[src/rtl/nn_fp_pkg.sv]
// Shared definitions for the neuron datapath: FSM states, FP constants,
// exception-flag positions and rounding helpers used by the FP units.
package nn_fp_pkg;

  typedef enum logic [1:0] {IDLE, ACCUM, DRAIN, DONE} state_e;

  localparam logic [31:0] FP_ZERO = 32'h0000_0000;
  localparam logic [31:0] FP_HALF = 32'h3f00_0000;
  localparam logic [31:0] FP_ONE  = 32'h3f80_0000;

  localparam int EXC_NX = 0;  // inexact
  localparam int EXC_UF = 1;  // underflow
  localparam int EXC_OF = 2;  // overflow
  localparam int EXC_DZ = 3;  // divide by zero
  localparam int EXC_NV = 4;  // invalid

  localparam logic [2:0] RND_RNE = 3'd0;
  localparam logic [2:0] RND_RTZ = 3'd1;
  localparam logic [2:0] RND_RDN = 3'd2;
  localparam logic [2:0] RND_RUP = 3'd3;
  localparam logic [2:0] RND_RMM = 3'd4;

  function automatic logic round_inc(input logic sign, input logic lsb, input logic guard,
                                     input logic sticky, input logic [2:0] mode);
    case (mode)
      RND_RTZ: return 1'b0;
      RND_RDN: return sign & (guard | sticky);
      RND_RUP: return ~sign & (guard | sticky);
      RND_RMM: return guard;
      default: return guard & (sticky | lsb);
    endcase
  endfunction

  // Whether an overflowing result becomes infinity (else the largest finite value).
  function automatic logic ovf_to_inf(input logic sign, input logic [2:0] mode);
    case (mode)
      RND_RTZ: return 1'b0;
      RND_RDN: return sign;
      RND_RUP: return ~sign;
      default: return 1'b1;
    endcase
  endfunction

endpackage

[src/rtl/add_sub.sv]
// Combinational FP adder/subtractor (op_i=1 subtracts b); subnormals flush to zero.
module add_sub
  import nn_fp_pkg::*;
#(
  parameter int exp_width  = 8,
  parameter int mant_width = 24
) (
  input  logic [exp_width+mant_width-1:0] a_i,
  input  logic [exp_width+mant_width-1:0] b_i,
  input  logic                            op_i,
  input  logic [2:0]                      round_mode_i,
  output logic [exp_width+mant_width-1:0] z_o,
  output logic [4:0]                      exc_o
);
  localparam int E    = exp_width;
  localparam int F    = mant_width - 1;
  localparam int M    = mant_width;
  localparam int EMAX = (1 << E) - 1;
  localparam int SW   = M + 4;  // carry, mantissa, guard, round, sticky

  logic          sa, sb, sbe, swap, s_big, s_sml, zs;
  logic [E-1:0]  ea, eb, e_big, e_sml;
  logic [F-1:0]  fa, fb;
  logic          a_zero, b_zero, a_inf, b_inf, a_nan, b_nan;
  logic [M-1:0]  ma, mb, m_big, m_sml, mant;
  logic [M:0]    mant_r;
  logic [SW-1:0] big_x, sml_x, shifted, sum, norm;
  logic          guard, sticky, up;
  int            diff, lz, exp_i;

  assign {sa, ea, fa} = a_i;
  assign {sb, eb, fb} = b_i;

  always_comb begin
    sbe    = sb ^ op_i;
    a_zero = (ea == '0);
    b_zero = (eb == '0);
    a_inf  = (ea == '1) && (fa == '0);
    b_inf  = (eb == '1) && (fb == '0);
    a_nan  = (ea == '1) && (fa != '0);
    b_nan  = (eb == '1) && (fb != '0);
    ma     = {~a_zero, fa};
    mb     = {~b_zero, fb};
    swap   = {eb, fb} > {ea, fa};
    s_big  = swap ? sbe : sa;
    s_sml  = swap ? sa : sbe;
    e_big  = swap ? eb : ea;
    e_sml  = swap ? ea : eb;
    m_big  = swap ? mb : ma;
    m_sml  = swap ? ma : mb;
    diff   = int'(e_big) - int'(e_sml);
    big_x  = {1'b0, m_big, 3'b000};
    sml_x  = {1'b0, m_sml, 3'b000};
    if (diff >= SW) begin
      shifted    = '0;
      shifted[0] = |m_sml;
    end else begin
      shifted    = sml_x >> diff;
      shifted[0] = shifted[0] | (|(sml_x & ~({SW{1'b1}} << diff)));
    end
    sum = (s_big == s_sml) ? big_x + shifted : big_x - shifted;
    lz  = SW;
    for (int i = 0; i < SW; i++) begin
      if (sum[i]) lz = SW - 1 - i;
    end
    norm   = sum << lz;
    exp_i  = int'(e_big) + 1 - lz;
    mant   = norm[SW-1 -: M];
    guard  = norm[SW-1-M];
    sticky = |norm[SW-2-M:0];
    up     = round_inc(s_big, mant[0], guard, sticky, round_mode_i);
    mant_r = {1'b0, mant} + {{M{1'b0}}, up};
    if (mant_r[M]) begin
      mant  = mant_r[M:1];
      exp_i = exp_i + 1;
    end else begin
      mant  = mant_r[M-1:0];
    end
    // Exact cancellation yields +0 except when rounding toward minus infinity.
    zs = (round_mode_i == RND_RDN) ? (s_big | s_sml) : (s_big & s_sml);

    z_o   = '0;
    exc_o = '0;
    if (a_nan || b_nan || (a_inf && b_inf && (sa != sbe))) begin
      z_o           = {1'b0, {E{1'b1}}, 1'b1, {(F-1){1'b0}}};
      exc_o[EXC_NV] = a_inf && b_inf;
    end else if (a_inf) begin
      z_o = {sa, {E{1'b1}}, {F{1'b0}}};
    end else if (b_inf) begin
      z_o = {sbe, {E{1'b1}}, {F{1'b0}}};
    end else if (sum == '0) begin
      z_o = {zs, {(E+F){1'b0}}};
    end else if (exp_i >= EMAX) begin
      z_o = ovf_to_inf(s_big, round_mode_i) ? {s_big, {E{1'b1}}, {F{1'b0}}}
                                            : {s_big, {(E-1){1'b1}}, 1'b0, {F{1'b1}}};
      exc_o[EXC_OF] = 1'b1;
      exc_o[EXC_NX] = 1'b1;
    end else if (exp_i <= 0) begin
      z_o           = {s_big, {(E+F){1'b0}}};
      exc_o[EXC_UF] = 1'b1;
      exc_o[EXC_NX] = 1'b1;
    end else begin
      z_o           = {s_big, exp_i[E-1:0], mant[F-1:0]};
      exc_o[EXC_NX] = guard | sticky;
    end
  end

endmodule

[src/rtl/multiplier.sv]
// Combinational FP multiplier; subnormal inputs and results are flushed to zero.
module multiplier
  import nn_fp_pkg::*;
#(
  parameter int exp_width  = 8,
  parameter int mant_width = 24
) (
  input  logic [exp_width+mant_width-1:0] a_i,
  input  logic [exp_width+mant_width-1:0] b_i,
  input  logic [2:0]                      round_mode_i,
  output logic [exp_width+mant_width-1:0] z_o,
  output logic [4:0]                      exc_o
);
  localparam int E    = exp_width;
  localparam int F    = mant_width - 1;
  localparam int M    = mant_width;
  localparam int BIAS = (1 << (E - 1)) - 1;
  localparam int EMAX = (1 << E) - 1;

  logic         sa, sb, sz;
  logic [E-1:0] ea, eb;
  logic [F-1:0] fa, fb;
  logic         a_zero, b_zero, a_inf, b_inf, a_nan, b_nan;
  logic [2*M-1:0] prod;
  logic [M-1:0] mant;
  logic [M:0]   mant_r;
  logic         guard, sticky, up;
  int           exp_i;

  assign {sa, ea, fa} = a_i;
  assign {sb, eb, fb} = b_i;

  always_comb begin
    a_zero = (ea == '0);
    b_zero = (eb == '0);
    a_inf  = (ea == '1) && (fa == '0);
    b_inf  = (eb == '1) && (fb == '0);
    a_nan  = (ea == '1) && (fa != '0);
    b_nan  = (eb == '1) && (fb != '0);
    sz     = sa ^ sb;
    prod   = {{M{1'b0}}, ~a_zero, fa} * {{M{1'b0}}, ~b_zero, fb};
    exp_i  = int'(ea) + int'(eb) - BIAS;
    if (prod[2*M-1]) begin
      mant   = prod[2*M-1 -: M];
      guard  = prod[M-1];
      sticky = |prod[M-2:0];
      exp_i  = exp_i + 1;
    end else begin
      mant   = prod[2*M-2 -: M];
      guard  = prod[M-2];
      sticky = |prod[M-3:0];
    end
    up     = round_inc(sz, mant[0], guard, sticky, round_mode_i);
    mant_r = {1'b0, mant} + {{M{1'b0}}, up};
    if (mant_r[M]) begin
      mant  = mant_r[M:1];
      exp_i = exp_i + 1;
    end else begin
      mant  = mant_r[M-1:0];
    end

    z_o   = '0;
    exc_o = '0;
    if (a_nan || b_nan || (a_inf && b_zero) || (b_inf && a_zero)) begin
      z_o           = {1'b0, {E{1'b1}}, 1'b1, {(F-1){1'b0}}};
      exc_o[EXC_NV] = (a_inf && b_zero) || (b_inf && a_zero);
    end else if (a_inf || b_inf) begin
      z_o = {sz, {E{1'b1}}, {F{1'b0}}};
    end else if (a_zero || b_zero) begin
      z_o = {sz, {(E+F){1'b0}}};
    end else if (exp_i >= EMAX) begin
      z_o = ovf_to_inf(sz, round_mode_i) ? {sz, {E{1'b1}}, {F{1'b0}}}
                                         : {sz, {(E-1){1'b1}}, 1'b0, {F{1'b1}}};
      exc_o[EXC_OF] = 1'b1;
      exc_o[EXC_NX] = 1'b1;
    end else if (exp_i <= 0) begin
      z_o           = {sz, {(E+F){1'b0}}};
      exc_o[EXC_UF] = 1'b1;
      exc_o[EXC_NX] = 1'b1;
    end else begin
      z_o           = {sz, exp_i[E-1:0], mant[F-1:0]};
      exc_o[EXC_NX] = guard | sticky;
    end
  end

endmodule

[src/rtl/neuron_mac.sv]
// One neuron pre-activation z = bias + sum(x*w) over n_inputs streamed pairs,
// with a registered product stage and a valid/ready result handoff.
module neuron_mac
  import nn_fp_pkg::*;
#(
  parameter int exp_width  = 8,
  parameter int mant_width = 24,
  parameter int n_inputs   = 4
) (
  input  logic                            clk,
  input  logic                            rst_l,
  input  logic [2:0]                      round_mode,
  input  logic                            in_valid,
  output logic                            in_ready,
  input  logic [exp_width+mant_width-1:0] in_x,
  input  logic [exp_width+mant_width-1:0] in_w,
  input  logic [exp_width+mant_width-1:0] in_bias,
  output logic                            out_valid,
  input  logic                            out_ready,
  output logic [exp_width+mant_width-1:0] out_sum,
  output logic [4:0]                      out_exceptions
);
  localparam int W     = exp_width + mant_width;
  localparam int CNT_W = $clog2(n_inputs + 1);

  state_e           state_q;
  logic             in_ready_q, out_valid_q, prod_vld_q;
  logic [W-1:0]     acc_q, acc_d, prod_q;
  logic [4:0]       exc_q, exc_d;
  logic [CNT_W-1:0] cnt_q;
  logic [W-1:0]     mul_z, add_z;
  logic [4:0]       mul_exc, add_exc;
  logic             accept, last_pair;

  multiplier #(.exp_width(exp_width), .mant_width(mant_width)) u_mul (
    .a_i(in_x), .b_i(in_w), .round_mode_i(round_mode), .z_o(mul_z), .exc_o(mul_exc)
  );

  add_sub #(.exp_width(exp_width), .mant_width(mant_width)) u_add (
    .a_i(acc_q), .b_i(prod_q), .op_i(1'b0), .round_mode_i(round_mode),
    .z_o(add_z), .exc_o(add_exc)
  );

  assign accept    = in_valid & in_ready_q;
  assign last_pair = (cnt_q == CNT_W'(n_inputs - 1));

  // The first pair of a neuron restarts the accumulator from the bias.
  always_comb begin
    acc_d = acc_q;
    exc_d = exc_q;
    if (prod_vld_q) begin
      acc_d = add_z;
      exc_d = exc_d | add_exc;
    end
    if (accept) exc_d = exc_d | mul_exc;
    if (accept && state_q == IDLE) begin
      acc_d = in_bias;
      exc_d = mul_exc;
    end
  end

  always_ff @(posedge clk or negedge rst_l) begin
    if (!rst_l) begin
      state_q     <= IDLE;
      in_ready_q  <= 1'b0;
      out_valid_q <= 1'b0;
      prod_vld_q  <= 1'b0;
      acc_q       <= '0;
      prod_q      <= '0;
      exc_q       <= '0;
      cnt_q       <= '0;
    end else begin
      acc_q      <= acc_d;
      exc_q      <= exc_d;
      prod_vld_q <= accept;
      if (accept) prod_q <= mul_z;
      case (state_q)
        IDLE: begin
          in_ready_q <= 1'b1;
          cnt_q      <= '0;
          if (accept) begin
            cnt_q <= CNT_W'(1);
            if (n_inputs == 1) begin
              state_q    <= DRAIN;
              in_ready_q <= 1'b0;
            end else begin
              state_q <= ACCUM;
            end
          end
        end
        ACCUM: begin
          if (accept) begin
            cnt_q <= cnt_q + 1'b1;
            if (last_pair) begin
              state_q    <= DRAIN;
              in_ready_q <= 1'b0;
            end
          end
        end
        DRAIN: begin
          state_q     <= DONE;
          out_valid_q <= 1'b1;
        end
        DONE: begin
          if (out_ready) begin
            state_q     <= IDLE;
            out_valid_q <= 1'b0;
            in_ready_q  <= 1'b1;
            cnt_q       <= '0;
          end
        end
        default: state_q <= IDLE;
      endcase
    end
  end

  assign in_ready       = in_ready_q;
  assign out_valid      = out_valid_q;
  assign out_sum        = acc_q;
  assign out_exceptions = exc_q;

endmodule

[config.mk]
export PLATFORM = ihp-sg13g2
export DESIGN_NAME = neuron_mac
export DESIGN_NICKNAME = d
export VERILOG_FILES = /design/src/rtl/nn_fp_pkg.sv /design/src/rtl/add_sub.sv /design/src/rtl/multiplier.sv /design/src/rtl/neuron_mac.sv
export SDC_FILE = /design/constraint.sdc
export NUM_CORES = 2
export LEC_CHECK = 0
export ABC_CLOCK_PERIOD_IN_PS = 16800
export BUFFER_PORTS_ARGS = -buffer_cell sg13g2_buf_2
export CAP_MARGIN = 20
export CORE_AREA = 20 20 377 380
export DETAILED_ROUTE_END_ITERATION = 16
export DIE_AREA = 0 0 397 400
export PLACE_DENSITY = 0.85
export SKIP_CTS_REPAIR_TIMING = 1
export SYNTH_ARGS = -nofsm -noshare
export SYNTH_HDL_FRONTEND = slang
export SYNTH_SLANG_ARGS = --single-unit
[constraint.sdc]
create_clock -name clk -period 16.8 [get_ports clk]
set_clock_uncertainty 0.1 [all_clocks]
set_input_delay 3.36 -clock clk [delete_from_list [all_inputs] [get_ports clk]]
set_output_delay 3.36 -clock clk [all_outputs]
set_load 0.005 [all_outputs]
# Word level (Yosys, flattened, before mapping)
# Cells that the tools add are included.
[word_totals]
out_inout_bits = 39
regBits = 77
[op_classes]
magnitude_cmp = 6
reduce_logical = 48
bitwise_logic = 25
n_eq_ne = 19
n_addsub = 13
shift = 3
mul = 1
mux = 110
[ops]
columns = ["op", "count"]
rows = [
  ["two-way mux 32 bit", 10],
  ["two-way mux 31 bit", 6],
  ["two-way mux 24 bit", 5],
  ["adder 32 x 2 -> 32 bit (second input constant)", 3],
  ["two-way mux 5 bit", 19],
  ["logical NOT 23 bit", 4],
  ["nonzero test 23 bit", 4],
  ["greater-or-equal comparator 32 x 9 -> 1 bit (second input constant)", 2],
  ["less-or-equal comparator 32 x 1 -> 1 bit (second input constant)", 2],
  ["two-way mux 28 bit", 2],
  ["adder 24 x 1 -> 25 bit", 2],
  ["multiplier 24 x 24 -> 48 bit", 1],
  ["two-way mux 23 bit", 2],
  ["two-way mux 3 bit", 13],
  ["equality test 8 bit (second input constant)", 4],
  ["greater-or-equal comparator 32 x 6 -> 1 bit (second input constant)", 1],
  ["logical NOT 8 bit", 4],
  ["two-way mux 4 bit", 8],
  ["<< shifter 28 x 32 -> 28 bit (first input constant)", 1],
  [">> shifter 27 x 32 -> 28 bit", 1],
  ["subtractor 32 x 6 -> 32 bit", 1],
  ["subtractor 32 x 8 -> 32 bit (second input constant)", 1],
  ["greater-than comparator 31 bit", 1],
  ["two-way mux 1 bit", 31],
  ["other kinds (44)", 97],
]

# Logic depth before layout (Yosys ltp)
[logic_depth]
depth_word = 60
mapped_depth = 60
depth_no_buf = 35

# Modules after synthesis
# From an unflattened synthesis, not the netlist that was laid out.
[unflattened]
hier_cells = 8526
hier_area_um2 = 94166.6
[modules_own_cells]
columns = ["module", "area_each_um2", "n_inst", "cells_each", "seq_area_each_um2"]
rows = [
  ["multiplier", 59373.6, 1, 5582, 0.0],
  ["add_sub", 28595.1, 1, 2711, 0.0],
  ["neuron_mac", 6198.0, 1, 233, 3772.1],
]

# Least setup slack after synthesis
# OpenSTA, ideal clock, no wires.
[synth_path]
path_kind = "input port to flip-flop"
from = "input port in_x[9]"
to = "register prod_q[12]"
cell_stages = 52
required_time_ns = 16.572
slack_ns = 7.475
arrival_time_ns = 9.097
path_cell_list = "buf_8 -> buf_16 -> nand2_1 -> xor2_1 -> xor2_1 -> xnor2_1 -> xnor2_1 -> xor2_1 -> mux2_1 -> or3_1 -> buf_2 -> a22oi_1 -> or3_1 -> buf_1 -> and3_1 -> buf_2 -> o21ai_1 -> buf_2 -> [... 16 more ...] -> buf_4 -> nor4_2 -> and4_1 -> nand4_1 -> buf_4 -> nor4_2 -> buf_8 -> or4_1 -> nand4_1 -> xnor2_1 -> and2_1 -> buf_1 -> a21o_1 -> buf_4 -> or3_1 -> buf_8 -> buf_16 -> o21ai_1"
[synth_between]
elab_chain_cells = 14
word_cells_on_any_way = 33
cone_classes = "add/sub: 2; mul: 1; order compare: 2; mux: 12; bitwise: 5; reduce/logical: 11"
[synth_lines]
columns = ["element", "line", "rtl"]
rows = [
  ["start, declared", "neuron_mac.sv:15", "input logic [exp_width+mant_width-1:0] in_x,"],
  ["multiplier 24 x 24 -> 48 bit", "multiplier.sv:41", "prod = {{M{1'b0}}, ~a_zero, fa} * {{M{1'b0}}, ~b_zero, fb};"],
  ["OR reduction 23 bit / OR reduction 22 bit (equally long branches)", "multiplier.sv:46, multiplier.sv:51", ""],
  ["two-way mux 1 bit", "multiplier.sv:43", "if (prod[2*M-1]) begin"],
  ["OR 1 bit (on tied branches)", "nn_fp_pkg.sv:30, nn_fp_pkg.sv:27, nn_fp_pkg.sv:28", ""],
  ["AND 1 bit (on tied branches)", "nn_fp_pkg.sv:30, nn_fp_pkg.sv:27, nn_fp_pkg.sv:28", ""],
  ["case mux 1 bit (4 select lines)", "nn_fp_pkg.sv:25", "case (mode)"],
  ["adder 24 x 1 -> 25 bit", "multiplier.sv:54", "mant_r = {1'b0, mant} + {{M{1'b0}}, up};"],
  ["two-way mux 32 bit", "multiplier.sv:55", "if (mant_r[M]) begin"],
  ["less-or-equal comparator 32 x 1 -> 1 bit", "multiplier.sv:76", "end else if (exp_i <= 0) begin"],
  ["two-way mux 31 bit", "multiplier.sv:76", ""],
  ["two-way mux 31 bit", "multiplier.sv:71", "end else if (exp_i >= EMAX) begin"],
  ["two-way mux 31 bit", "multiplier.sv:69", "end else if (a_zero || b_zero) begin"],
  ["two-way mux 31 bit", "multiplier.sv:67", "end else if (a_inf || b_inf) begin"],
  ["two-way mux 32 bit *", "multiplier.sv:64", "if (a_nan || b_nan || (a_inf && b_zero) || (b_inf && a_zero)) begin"],
  ["end signal, assigned", "neuron_mac.sv:76", "if (accept) prod_q <= mul_z;"],
  ["end, declared", "neuron_mac.sv:28", "logic [W-1:0] acc_q, acc_d, prod_q;"],
]
# Every way passes the cells marked *; elsewhere a longest branch is shown, timed or not.
# A chain may end at the register's enable or synchronous reset.

# Final worst setup path
[layout_path]
from = "input port in_x[5]"
to = "register prod_q[12]"
# Same word-level chain as after synthesis.

==> flow_summary_export.csv <==
group,metric,value,unit
outcome,status,"complete, but fails checks",
outcome,violations,"max-fanout violations",
clock_tree,path_clk_slew,20,ps
timing,drv_fanout,1,
timing,rsz0062_at_grt,"no",
drt,viasPerCell,7.21,
clock_tree,h-tree-depth,4,
timing,setup_violations,0,
synthesis,ys_top_cells_by_area,"xnor2_1 14%, nand2_1 9.8%, o21ai_1 7.7%, a21oi_1 5.2%, xor2_1 5.2%",
synthesis,yosys_warnings,1,
critical_path,cp_common_cell,"buf_1",
global_routing,antenna_found_initial,0,
hold_path,min_from,"cnt_q[2]",
critical_path,timing.rr.start,"out_sum[7]",
die,start_util,70.0,%
critical_path,crit_type,"input port to register",
synthesis,synth_fp_nets,8285,
timing,hold_viol,0,
synthesis,ys_ff_latch,76,
drt,dr.first_iter.drc_count,5352,
die,core_area,127000,µm²
placement,dp_hpwl,175000,µm
placement,gp_congestion,0.646,
die,die_h,400,µm
critical_path,r2r-end,"out_sum[11]",
global_routing,grt_usage,16.1,%
critical_path,crit_path_end_kind,"register",
global_routing,grt_pass1_vias,49485,
critical_path,worst-r2r-cell-count,43,
drt,drt-pass1-iter-count,5,
clock_tree,cts_max_path_buffers,2,
critical_path,critPathMaxFanout,8,
global_routing,grt_pass1_wl,318000,µm
timing,post-route-period-util,69.6,%
drt,drtAntennaViolNets,0,
hold_path,whs_endpoint,"cnt_q[2]",
hold_path,min_path_type,"register to register",
critical_path,cp.arrival,11670,ps
die,rows,94,
die,die_area,159000,µm²
synthesis,synth_largest_area_cell,"xnor2_1",
clock_tree,cts_tree,"built",
drt,drt_wl_total,206000,µm
synthesis,synth_cell_type_count,41,
clock_tree,cts_root_buf,"buf_16",
cells_and_area,num_antenna_cells,0,
critical_path,cp.required,16780,ps
clock_tree,cts-buffers-inserted,17,
drt,wl_per_cell,26.9,µm
clock_tree,clock_latency,220,ps
drt,dr_total_vias,55095,
timing,max_freq,85.5,MHz
die,die_w,397,µm
timing,tightest_slew,807,ps
critical_path,cp_slowest_cell,"nor4_1",
global_routing,grt_overflow,0,
critical_path,critPathMaxStageDelay,580,ps
synthesis,netlist_instances,8182,
drt,drc,0,
timing,period_minus_slack,11690,ps
timing,slew_violations,0,
timing,tns,0,ps
cells_and_area,fin_nets,7746,
placement,io_buffers,140,
synthesis,synth_top_area_share,14.3,%
synthesis,synthFlopType,"dfrbpq_1",
critical_path,regToRegSetupSlack,6630,ps
clock_tree,clock-sinks,76,
synthesis,ys_seq_area_share,4.20,%
cells_and_area,drive_gt1_share,2.79,%
global_routing,grt_max_degree,17,
synthesis,synth_area,88700,µm²
hold_path,min_path_cells,2,
critical_path,critPathLaunchType,"input port",
synthesis,syn_avg_cell_area,10.8,µm²
die,pin_count,142,
die,taps,0,
run,cap_viol_max_count,0,
timing,slew_headroom,67.8,%
cells_and_area,areaGrowthSynthToFinish,-9.20,%
==> synth_stat cells (47+ instances only) <==
master / number
nand2_1: 1192
xnor2_1: 873
o21ai_1: 755
buf_1: 561
nor2_1: 533
a21oi_1: 510
xor2_1: 316
and2_1: 282
buf_2: 249
a21o_1: 248
nand3_1: 248
inv_1: 227
or2_1: 210
nand2b_1: 207
a22oi_1: 190
buf_4: 186
a221oi_1: 183
buf_8: 160
nand4_1: 158
nor3_1: 157
mux2_1: 147
nor2b_1: 123
dfrbpq_1: 76
nor4_1: 67
or3_1: 61
nand3b_1: 47
==> flip-flops by register name, indices dropped and copies added (netlist names) <==
| register | cells |
|---|---|
| prod_vld_q | 1 |
| out_valid | 1 |
| state_q | 2 |
| out_exceptions | 4 |
| prod_q | 32 |
| out_sum | 32 |
| cnt_q | 3 |
| in_ready | 1 |
==> layer usage <==
layer	vias up	GRT usage [%]	wire length, µm	part of all wire, %
Metal2	24641	39.1	89800	44
Metal3	4033	23.8	83900	41
Metal4	266	3.01	29600	14
Metal5	-	0.211	2400	1.2
Metal1	26155	-	-	-
==> metrics by stage <==
step	worst slack [ps]	hold slack, ps	utilization, %	instances	cell area, µm²
2_1_floorplan	7470	172	-	8182	88700
3_3_place_gp	5430	187	62.9	7624	79700
3_5_place_dp	5060	191	62.9	7624	79700
4_1_cts	5230	204	63.5	7645	80500
5_1_grt	4340	224	63.5	7645	80500
6_report	5110	199	63.5	7645	80500
==> cell type report <==
class | count | area [µm²]
tie cells | 1 | 7.26
fillers | 7136 | 46200
clock inverters | 4 | 21.8
repair buffers | 619 | 4750
flip-flops and latches | 76 | 3720
clock buffers | 17 | 771
multi-input cells | 6699 | 70000
inverters | 229 | 1250
==> cells in the final DEF (no fill, tap or decap), types with 67 or more instances in the layout <==
master,n
nand2_1,1192
xnor2_1,873
o21ai_1,755
nor2_1,533
a21oi_1,510
buf_1,479
xor2_1,316
and2_1,282
nand3_1,248
a21o_1,248
inv_1,231
or2_1,210
nand2b_1,207
a22oi_1,190
a221oi_1,183
nand4_1,158
nor3_1,157
mux2_1,147
buf_2,140
nor2b_1,123
dfrbpq_1,76
nor4_1,67
==> worst max-delay path: cells and delay by family <==
| kind | cells | cell delay [ps] |
|---|---|---|
| AND/OR/NAND/NOR | 13 | 3260 |
| buffers and inverters | 9 | 1500 |
| AO/OA/AOI/OAI | 11 | 2050 |
| XOR/XNOR | 8 | 1480 |
==> worst max path at each step <==
| stage | startpoint | end | slack, ps | depth (start not counted) |
|---|---|---|---|---|
| after detailed placement | in_x[5] | prod_q[9] | 5060 | 41 |
| after CTS | in_x[5] | prod_q[12] | 5230 | 41 |
| after floorplan | in_x[9] | prod_q[12] | 7470 | 52 |
| after global placement | in_x[5] | prod_q[11] | 5430 | 41 |
| after global routing | in_x[5] | prod_q[11] | 4340 | 41 |
| final | in_x[5] | prod_q[12] | 5110 | 41 |
==> cell families after synthesis <==
| kind of cell | synth area share, % |
|---|---|
| AOI/OAI and AO/OA | 22.0 |
| xor gates and xnor gates | 19.5 |
| buffers and inverters | 16.9 |
| DFF | 4.20 |
| muxes | 4.00 |
| other | 0.00818 |
| and+or+nand+nor | 33.5 |
Power is left out: the tool's default activity adds up to more than one toggle a clock period on the data nets, which glitch-free logic cannot reach.
